## src/rtl/serial_adder_ctrl.sv

```systemverilog
// Bit-serial add/subtract engine: one full-adder cell stepped LSB-first over WIDTH cycles.
// Ports: clk, rst(sync, high), start/sub/op_a/op_b in; busy/done/result/cout/ovf out.

module sa_fa_cell (
  input  logic i_a,
  input  logic i_b,
  input  logic i_cin,
  output logic o_sum,
  output logic o_carry
);

  assign o_sum   = i_a ^ i_b ^ i_cin;
  assign o_carry = (i_a & i_b) | (i_cin & (i_a ^ i_b));

endmodule

module serial_adder_ctrl #(
  parameter int WIDTH = 8
) (
  input  logic             clk,
  input  logic             rst,
  input  logic             start,
  input  logic             sub,
  input  logic [WIDTH-1:0] op_a,
  input  logic [WIDTH-1:0] op_b,
  output logic             busy,
  output logic             done,
  output logic [WIDTH-1:0] result,
  output logic             cout,
  output logic             ovf
);

  localparam int CW = $clog2(WIDTH) + 1;

  typedef enum logic [1:0] {
    S_IDLE = 2'd0,
    S_RUN  = 2'd1,
    S_DONE = 2'd2
  } state_t;

  state_t r_state;
  state_t w_next;

  logic [WIDTH-1:0] r_a_sh;
  logic [WIDTH-1:0] r_b_sh;
  logic [WIDTH-2:0] r_sum_sh;
  logic [WIDTH-1:0] r_result;
  logic [CW-1:0]    r_cnt;
  logic             r_carry;
  logic             r_cout;
  logic             r_ovf;

  logic             w_sum;
  logic             w_carry;
  logic             w_accept;
  logic             w_run;
  logic             w_last;
  logic [WIDTH-1:0] w_sum_nx;

  sa_fa_cell u_cell (
    .i_a     (r_a_sh[0]),
    .i_b     (r_b_sh[0]),
    .i_cin   (r_carry),
    .o_sum   (w_sum),
    .o_carry (w_carry)
  );

  assign w_run    = (r_state == S_RUN);
  assign w_accept = start &&
                    ((r_state == S_IDLE) || (r_state == S_DONE));
  assign w_last   = w_run && (r_cnt == CW'(WIDTH - 1));

  // Newest sum bit enters at the MSB; after the final step the
  // oldest (bit 0) sum has reached the LSB of this vector.
  assign w_sum_nx = {w_sum, r_sum_sh};

  always_ff @(posedge clk) begin
    if (rst) begin
      r_state <= S_IDLE;
    end else begin
      r_state <= w_next;
    end
  end

  always_comb begin
    w_next = r_state;
    unique case (r_state)
      S_IDLE:  w_next = start ? S_RUN : S_IDLE;
      S_RUN:   w_next = w_last ? S_DONE : S_RUN;
      S_DONE:  w_next = start ? S_RUN : S_IDLE;
      default: w_next = S_IDLE;
    endcase
  end

  always_comb begin
    busy = 1'b0;
    done = 1'b0;
    unique case (r_state)
      S_RUN:   busy = 1'b1;
      S_DONE:  done = 1'b1;
      default: begin
        busy = 1'b0;
        done = 1'b0;
      end
    endcase
  end

  always_ff @(posedge clk) begin
    if (rst) begin
      r_a_sh   <= '0;
      r_b_sh   <= '0;
      r_sum_sh <= '0;
      r_result <= '0;
      r_cnt    <= '0;
      r_carry  <= 1'b0;
      r_cout   <= 1'b0;
      r_ovf    <= 1'b0;
    end else if (w_accept) begin
      // Subtraction is A + ~B + 1: invert B, seed the carry with 1.
      r_a_sh   <= op_a;
      r_b_sh   <= sub ? ~op_b : op_b;
      r_sum_sh <= '0;
      r_cnt    <= '0;
      r_carry  <= sub;
    end else if (w_run) begin
      r_a_sh   <= {1'b0, r_a_sh[WIDTH-1:1]};
      r_b_sh   <= {1'b0, r_b_sh[WIDTH-1:1]};
      r_sum_sh <= w_sum_nx[WIDTH-1:1];
      r_carry  <= w_carry;
      r_cnt    <= r_cnt + CW'(1);
      if (w_last) begin
        // r_carry here is the carry into the MSB.
        r_result <= w_sum_nx;
        r_cout   <= w_carry;
        r_ovf    <= r_carry ^ w_carry;
      end
    end
  end

  assign result = r_result;
  assign cout   = r_cout;
  assign ovf    = r_ovf;

endmodule

```

## config.mk

```make
export PLATFORM = ihp-sg13g2
export DESIGN_NAME = serial_adder_ctrl
export DESIGN_NICKNAME = d
export VERILOG_FILES = /design/src/rtl/serial_adder_ctrl.sv
export SDC_FILE = /design/constraint.sdc
export NUM_CORES = 1
export LEC_CHECK = 0
export ABC_AREA = 1
export BUFFER_PORTS_ARGS = -buffer_cell sg13g2_buf_1
export CAP_MARGIN = 0
export CORE_MARGIN = 22
export CORE_UTILIZATION = 60
export DETAILED_ROUTE_END_ITERATION = 8
export MAX_ROUTING_LAYER = Metal4
export PLACE_DENSITY = 0.92
export SLEW_MARGIN = 20
export SYNTH_ARGS = -nofsm -noshare
export SYNTH_HDL_FRONTEND = slang
export SYNTH_SLANG_ARGS = --single-unit
```

## constraint.sdc

```tcl
create_clock -name clk -period 2.11 [get_ports clk]
set_input_delay 0.422 -clock clk [delete_from_list [all_inputs] [get_ports clk]]
set_output_delay 0.422 -clock clk [all_outputs]
set_load 0.02 [all_outputs]
```

==> flow_summary.json, run 1 <==
{
  "finalClockSkew_ps": 4.86,
  "gp_congestion": 0.633,
  "first_global_vias": 1628,
  "area_growth_syn_to_layout_pct": 18.3,
  "antenna_found_initial": 0,
  "cts_max_level": 3,
  "max_cap_violations": 0,
  "synth_top_area_frac": 0.562,
  "wl_per_cell_um": 19.1,
  "track_usage": 0.0821,
  "r2r_cells": 7,
  "ys_ff_latch": 40,
  "grt_max_degree": 9,
  "pin_count": 32,
  "wl_um": 5720,
  "slew_headroom": 0.913,
  "synthTopCellsByArea": "dfrbpq_1 (56%), a21oi_1 (9.1%), nand2_1 (7.7%)",
  "ir_drop_uv": 5100,
  "avgSynthCellArea_um2": 16.1,
  "rows": 19,
  "power_density_nw_per_um2": 367,
  "ctsHoldBuffers": 0,
  "syn_area_um2": 3490,
  "cp-start-kind": "flip-flop",
  "yosysWarningCount": 1,
  "dieHeight_um": 120,
  "setup_violations": 0,
  "drv_fanout": 0,
  "synthTopCellsByCount": "dfrbpq_1 (40), nand2_1 (37), a21oi_1 (35), nor2_1 (25), o21ai_1 (16)",
  "critical_path_arrival_ps": 830,
  "dpl.hpwl_um": 4600,
  "grt_pass1_wl_um": 9440,
  "yosys.cell_count.top_type": "dfrbpq_1",
  "worst_pin_slew_ps": 217,
  "holdCritPathClass": "reg -> reg",
  "n_tap_cell": 0,
  "clockBufferDepth": 2,
  "endpoint_kind": "output pin",
  "io_buffer_count": 31,
  "antenna_left": 0,
  "crit-reg2reg-launch": "r_state[0]",
  "slew_viol_final": 0,
  "ys_seq_area_frac": 0.562,
  "fin_util": 0.757,
  "post_cts_resized": 0,
  "initial_utilization": 0.640,
  "insertion_delay_ps": 220,
  "synth_top_area_cell": "dfrbpq_1",
  "power_leakage_nw": 101,
  "ys.flop_type": "dfrbpq_1",
  "postCtsSetupBuffers": 0,
  "period_share": 0.595,
  "fmax_mhz": 797,
  "antenna_cells": 0,
  "die-area_um2": 14500,
  "rsz0062_at_grt": "no",
  "finalHoldViolations": 0,
  "vias_per_cell": 5.32,
  "postSynthCellCount": 216,
  "drc": 0,
  "hp-start": "r_cnt[3]",
  "core_um2": 5450,
  "whs_endpoint": "r_cnt[3]",
  "rrSetupSlack_ps": 910,
  "crit_required_ps": 1690,
  "drive_gt1_frac": 0.0600,
  "drt_pass1_iterations": 5,
  "crit_fanout": 4,
  "cts_sinks": 40,
  "min_delay_path_depth": 2,
  "numCtsBuffers": 9,
  "synthDistinctLibCells": 21,
  "cts.clk_slew.worst_paths_ps": 40,
  "die_w_um": 120,
  "cts_tree": "built",
  "via_count": 1595,
  "nets": 322,
  "drt_iter0_drc": 70,
  "rr_endpoint": "result[7]",
  "status": "completed",
  "fin_tns_setup_ps": 0,
  "cts_root_buf": "buf_4",
  "path_class": "reg -> out",
  "fin_crit_ps": 1260,
  "overflow": 0
}
-- critical path, cell delays in order (launching register included) --
cell,delay [ps]
dfrbpq_1,210
inv_1,70
nor2_1,170
buf_1,170
-- flip-flops by register name (all words and copies together), names as in the netlist --
name and count:
r_b_sh 8, r_cnt 4, cout 1, r_a_sh 8, r_sum_sh 7, r_carry 1, ovf 1, r_state 2
result 8
-- final cells by class --
cell class | count | area, um2
tie | 40 | 290
multi-input combinational | 153 | 1340
clock buffer | 9 | 131
inverter | 12 | 72.6
sequential | 40 | 1960
fill | 245 | 1320
timing repair buffer | 46 | 334
-- stage by stage --
step                power, W  hold WS, ps  area [um2]  setup slack, ps  instances
floorplan            0.00118          272        3770             1110        255
global placement     0.00120          287        3990              818        291
global route         0.00156          311        4120              767        300
detailed placement   0.00121          288        3990              751        291
CTS                  0.00152          300        4120              841        300
finish               0.00151          300        4120              855        300
-- cells by family after synthesis --
kind of cell              share of synthesized area
AOI/OAI and AO/OA                             0.139
xor gates and xnor gates                     0.0333
buffers and inverters                        0.0526
DFF                                           0.562
other                                       0.00208
and+or+nand+nor                               0.211
-- layout by cell type, fill, tap and decap left out, drive strengths merged --
| master | n |
|---|---|
| nor3 | 10 |
| nor2 | 26 |
| tiehi | 40 |
| o21ai | 16 |
| xor2 | 7 |
| dfrbpq | 40 |
| nor2b | 9 |
| nand2 | 40 |
| a21oi | 35 |
| nand3 | 1 |
| inv | 12 |
| xnor2 | 1 |
| buf | 55 |
| nand2b | 6 |
| a22oi | 2 |
-- worst max path at each step --
stage / to / startpoint / slack, ps / cells past startpoint
global placement: r_b_sh[4] / start / 820 / 8
global route: busy / r_state[0] / 770 / 3
finish: busy / r_state[0] / 850 / 3
floorplan: r_b_sh[0] / sub / 1110 / 4
CTS: busy / r_state[0] / 840 / 3
detailed placement: r_b_sh[5] / start / 750 / 8
-- power breakdown --
group          internal [W]  switching, W  total, W
Combinational     0.0000431     0.0000732  0.000116
Clock              0.000156      0.000157  0.000313
Sequential          0.00107     0.0000140   0.00108
Total               0.00127      0.000244   0.00151
-- per-layer routing --
metal / wire length (um) / GRT usage
Metal5: 0 / -
Metal4: 192 / 0
Metal3: 2440 / 0.0863
Metal2: 3090 / 0.159
Note: power is estimated with default switching activity, not from simulation.
==> inputs of run 2 (changes only) <==
ABC_AREA = 0   (was 1)
CORE_UTILIZATION = 50   (was 60)
PLACE_DENSITY = 0.82   (was 0.92)
clock period = 1.1 ns   (was 2.11 ns; I/O delays follow)
==> run 2 against run 1 <==
Against the previous run:
- combinational power increased by 95%
- worst hold slack got worse by 130 ps
- clock power increased by 91%
- routed wire length decreased by 0.26%
- global-route usage decreased by 0.99 points
- die area increased by 12%
- critical path depth increased by 1
- clock skew decreased by 1.9 ps
- register-to-register slack got worse by 850 ps
- synthesized cell count decreased by 6.5%
- sequential power increased by 91%
- first-iteration DRC count decreased by 26%
- critical endpoint unchanged
- largest power group unchanged
- highest routed layer unchanged
==> flow_summary.json, run 2 <==
{
  "slew_viol_final": 0,
  "max_cap_violations": 0,
  "critPathMaxStageDelay_ps": 200,
  "synth_top_area_frac": 0.568,
  "cts_max_level": 3,
  "drt_iter0_drc": 52,
  "p_comb_frac": 0.078,
  "p_seq_frac": 0.714,
  "clockBufferDepth": 2,
  "p_switching_w": 0.000459,
  "wl_per_cell_um": 19.7,
  "cts_tree": "built",
  "first_global_vias": 1534,
  "crit_fanout": 8,
  "rsz0062_at_grt": "no",
  "ys.flop_type": "dfrbpq_1",
  "drive_gt1_frac": 0.0759,
  "cts_root_buf": "buf_4",
  "cts_sinks": 40,
  "slew_headroom": 0.916,
  "insertion_delay_ps": 220,
  "power_leakage_nw": 159,
  "yosysWarningCount": 1,
  "setup_violations": 0,
  "worst_pin_slew_ps": 210,
  "grt_pass1_wl_um": 9200,
  "wl_um": 5710,
  "dpl.hpwl_um": 4560,
  "initial_utilization": 0.527,
  "path_class": "reg -> out",
  "synthTopCellsByArea": "dfrbpq_1 (57%), nand2_1 (9.3%), a21oi_1 (7.4%)",
  "antenna_left": 0,
  "status": "completed",
  "finalHoldViolations": 0,
  "drt_pass1_iterations": 4,
  "synthDistinctLibCells": 24,
  "holdCritPathClass": "in -> reg",
  "antenna_cells": 0,
  "synthTopCellsByCount": "nand2_1 (44), dfrbpq_1 (40), a21oi_1 (28), nor2_1 (28), xor2_1 (10)",
  "path_cells": "nand2b_1, inv_4, buf_8, buf_2",
  "cts.clk_slew.worst_paths_ps": 40,
  "io_buffer_count": 31,
  "ys_seq_area_frac": 0.568,
  "clockPowerShare": 0.207,
  "antenna_found_initial": 0,
  "period_share": 0.945,
  "synth_top_area_cell": "dfrbpq_1",
  "setup_slack_ps": 60.1,
  "postSynthCellCount": 202,
  "layout_common_cells": "buf_1 (45), nand2_1 (43), dfrbpq_1 (40), tiehi (40)",
  "ir_drop_uv": 6840,
  "vias_per_cell": 5.24,
  "rows": 21,
  "dieHeight_um": 127,
  "n_tap_cell": 0,
  "track_usage": 0.0722,
  "nets": 312,
  "gp_congestion": 0.595,
  "numCtsBuffers": 9,
  "overflow": 0,
  "die_w_um": 127,
  "via_count": 1520,
  "layout_commonest_cell": "buf_1",
  "critical_path_arrival_ps": 820,
  "cpMaxStageDelayCell": "dfrbpq_1",
  "r2r_cells": 6,
  "die-area_um2": 16100,
  "dp_slack_ps": 68.2,
  "drv_fanout": 0,
  "yosys.cell_count.top_type": "nand2_1",
  "crit_required_ps": 880,
  "min_delay_path_depth": 3,
  "grt_max_degree": 9,
  "fin_crit_ps": 1040,
  "fmax_mhz": 962,
  "avgSynthCellArea_um2": 17.1,
  "netSwitchingFraction": 0.159,
  "fin_tns_setup_ps": 0,
  "endpoint_kind": "output pin",
  "area_growth_syn_to_layout_pct": 20.9,
  "syn_area_um2": 3450,
  "ctsHoldBuffers": 0,
  "drc": 0,
  "finalClockSkew_ps": 2.92,
  "internal_power_w": 0.00243,
  "ys_ff_latch": 40,
  "pin_count": 32,
  "power_density_nw_per_um2": 693,
  "core_um2": 6550,
  "cp-start-kind": "flip-flop"
}
[run 2: changes by cell type after synthesis, moves of 3 or more]
cell	before	now
o21ai_1	16	3
buf_2	0	4
xor2_1	7	10
nor3_1	9	2
nor2b_1	9	2
nand2_1	37	44
inv_1	8	0
nand2_2	3	0
a22oi_1	2	9
nor4_1	0	5
nor2_1	25	28
a21oi_1	35	28
inv_2	4	1
[run 2: power by group through the flow]
stage / Combinational [W] / Sequential, W / Clock [W]
floorplan: 0.000160 / 0.00208 / 0
global placement: 0.000207 / 0.00209 / 0
detailed placement: 0.000215 / 0.00209 / 0
CTS: 0.000219 / 0.00206 / 0.000617
global route: 0.000253 / 0.00207 / 0.000669
finish: 0.000226 / 0.00206 / 0.000599
[run 2: logic make-up (layout without fill, tap and decap cells)]
group | Yosys count | after routing | share of synthesized area
xor gates and xnor gates | 13 | 13 | 0.0547
muxes | 2 | 2 | 0.0105
other | 1 | 40 | 0.00210
AOI/OAI and AO/OA | 40 | 40 | 0.110
buffers and inverters | 13 | 62 | 0.0384
DFF | 40 | 40 | 0.568
and+or+nand+nor | 93 | 93 | 0.217
[run 2: final cells by class]
cell class,instances,area [um2]
Fill cell,365,2380
Sequential cell,40,1960
Multi-Input combinational cell,148,1360
Timing Repair Buffer,52,425
Tie cell,40,290
Clock buffer,9,131
Inverter,1,10.9
[run 2: path summary, 6_finish.rpt]
path	slack, ps	endpoint	start
setup / recovery	60	busy	r_state[0]
hold / removal	170	r_a_sh[7]	op_a[7]
hold reg to reg	300	cout	cout
setup reg to reg	60	result[1]	r_state[0]
[run 2: metrics by stage]
step	hold slack, ps	cells	utilization	cell area (um2)	total power [W]
5_1_grt	160	290	0.636	4170	0.00299
4_1_cts	169	290	0.634	4160	0.00290
3_5_place_dp	287	280	0.612	4010	0.00230
6_report	174	290	0.636	4170	0.00289
3_3_place_gp	285	280	0.612	4010	0.00229
2_1_floorplan	273	241	-	3730	0.00224
[run 2: critical path, delay by kind of cell (launching register included)]
family                 cells  cell delay (ps)
flip-flops                 1              200
AND/OR/NAND/NOR            1              120
buffers and inverters      3              280
[run 2: metal layers]
metal	vias up	wire length [um]	GRT usage
Metal1	840	-	-
Metal2	662	3440	0.148
Metal3	18	2220	0.0693
Metal4	0	47	0
Metal5	-	0	-
[run 2: what timing repair did]
item / CTS / global route
setup endpoints to repair: 1 / 7
setup buffers: 1 / 0
resized for setup: 2 / 3
pin swaps: 0 / 0
==> inputs of run 3 (changes only) <==
==> constraint.sdc (replaced) <==
create_clock -name clk -period 1.1 [get_ports clk]
set_input_delay 0.22 -clock clk [delete_from_list [all_inputs] [get_ports clk]]
set_output_delay 0.22 -clock clk [all_outputs]
set_load 0.01 [all_outputs]
==> run 3 against run 2 <==
Against the previous run:
- final area increased by 1.0%
- non-clock buffer count increased by 2
- die area unchanged
- register-to-register slack improved by 20 ps
==> flow_summary.json, run 3 (synthesized netlist as in run 2, its figures left out) <==
{
  "io_buffer_count": 31,
  "slew_viol_final": 0,
  "antenna_found_initial": 0,
  "via_count": 1539,
  "crit_required_ps": 880,
  "antenna_cells": 0,
  "dr_wl_metal3_um": 2270,
  "gp_congestion": 0.597,
  "fin_util": 0.643,
  "wl_um": 5950,
  "overflow": 0,
  "cp-start-kind": "flip-flop",
  "endpoint_kind": "output pin",
  "grt_pass1_wl_um": 9840,
  "first_global_vias": 1583,
  "finalHoldViolations": 0,
  "fin_crit_ps": 1030,
  "multi_input_area_um2": 1360,
  "regArea_um2": 1960,
  "cts_root_buf": "buf_4",
  "n_tap_cell": 0,
  "holdCritPathClass": "in -> reg",
  "clockBufferDepth": 2,
  "drive_gt1_frac": 0.0890,
  "hp-start": "op_a[7]",
  "vias_per_cell": 5.27,
  "nets": 314,
  "drc": 0,
  "power_leakage_nw": 159,
  "fin_area_um2": 4210,
  "r2r_cells": 6,
  "nFillCells": 355,
  "area_growth_syn_to_layout_pct": 22.1,
  "dieHeight_um": 127,
  "pin_count": 32,
  "setup_violations": 0,
  "crit_fanout": 8,
  "drv_fanout": 0,
  "cts_sinks": 40,
  "track_usage": 0.0784,
  "numCtsBuffers": 9,
  "cts_tree": "built",
  "drt_iter0_drc": 115,
  "fmax_mhz": 972,
  "crit-reg2reg-launch": "r_state[1]",
  "insertion_delay_ps": 230,
  "whs_endpoint": "r_a_sh[7]",
  "path_class": "reg -> out",
  "ctsHoldBuffers": 0,
  "antenna_left": 0,
  "critical_path_arrival_ps": 810,
  "rrSetupSlack_ps": 80,
  "rows": 21,
  "die_w_um": 127,
  "drt_pass1_iterations": 4,
  "finalClockSkew_ps": 5.29,
  "wl_metal2_um": 3500,
  "layout_common_cells": "nand2_1 (44), buf_1 (44), tiehi (40)",
  "max_cap_violations": 0,
  "status": "completed",
  "grt_max_degree": 9,
  "place_area_um2": 4060,
  "power_density_nw_per_um2": 690,
  "worst_pin_slew_ps": 201,
  "min_delay_path_depth": 3,
  "cts_max_level": 3,
  "metal4_length_um": 181,
  "slew_headroom": 0.920,
  "core_um2": 6550,
  "ir_drop_uv": 8750,
  "initial_utilization": 0.527,
  "wl_per_cell_um": 20.4,
  "rr_endpoint": "ovf",
  "dpl.hpwl_um": 4740,
  "cts.clk_slew.worst_paths_ps": 40,
  "period_share": 0.935,
  "die-area_um2": 16100
}
==> run 3: critical path, stage by stage (launching register included) <==
cell and delay [ps]:
dfrbpq_1 180, nand2b_2 130, inv_4 60, buf_4 120, buf_1 100
==> run 3: how the worst max path moves through the flow <==
stage / start / end / slack [ps] / depth (start not counted)
CTS: r_state[0] / busy / 5 / 4
detailed placement: r_state[0] / r_b_sh[3] / 70 / 6
global placement: r_state[1] / r_sum_sh[0] / 150 / 5
global route: r_state[1] / busy / -0.1 / 4
finish: r_state[1] / busy / 70 / 4
floorplan: r_cnt[0] / ovf / 230 / 5
==> run 3: where the power goes <==
part           switching (W)  internal [W]
Combinational       0.000132     0.0000992
Clock               0.000311      0.000299
Sequential         0.0000296       0.00204
Total               0.000472       0.00244
==> run 3: layout make-up <==
cell class / instances / share of cell area
clock buffer: 9 / 0.0310
inverter: 1 / 0.00258
multi-input combinational: 148 / 0.322
sequential: 40 / 0.465
tie: 40 / 0.0689
timing repair buffer: 54 / 0.110
==> run 3: what timing repair did <==
action / 4_1_cts / 5_1_grt
hold endpoints to repair: 0 / 0
gates resized for setup: 1 / 5
setup buffers: 1 / 0
pin swaps: 0 / 0
setup endpoints to repair: 1 / 12
==> run 3: per-stage QoR <==
| step | setup TNS, ps | std cells | hold slack, ps | power [W] | setup slack (ps) |
|---|---|---|---|---|---|
| floorplan | 0 | 241 | 273 | 0.00224 | 225 |
| global placement | 0 | 282 | 284 | 0.00230 | 146 |
| detailed placement | 0 | 282 | 291 | 0.00231 | 71.3 |
| CTS | 0 | 292 | 150 | 0.00292 | 5.09 |
| global route | -0.136 | 292 | 150 | 0.00302 | -0.136 |
| finish | 0 | 292 | 157 | 0.00291 | 71.1 |
==> run 3: layer usage <==
metal	track usage	up-vias	share of wire
Metal1	-	848	-
Metal4	0.000886	0	0.030
Metal2	0.160	661	0.59
Metal5	-	-	0
Metal3	0.0751	30	0.38
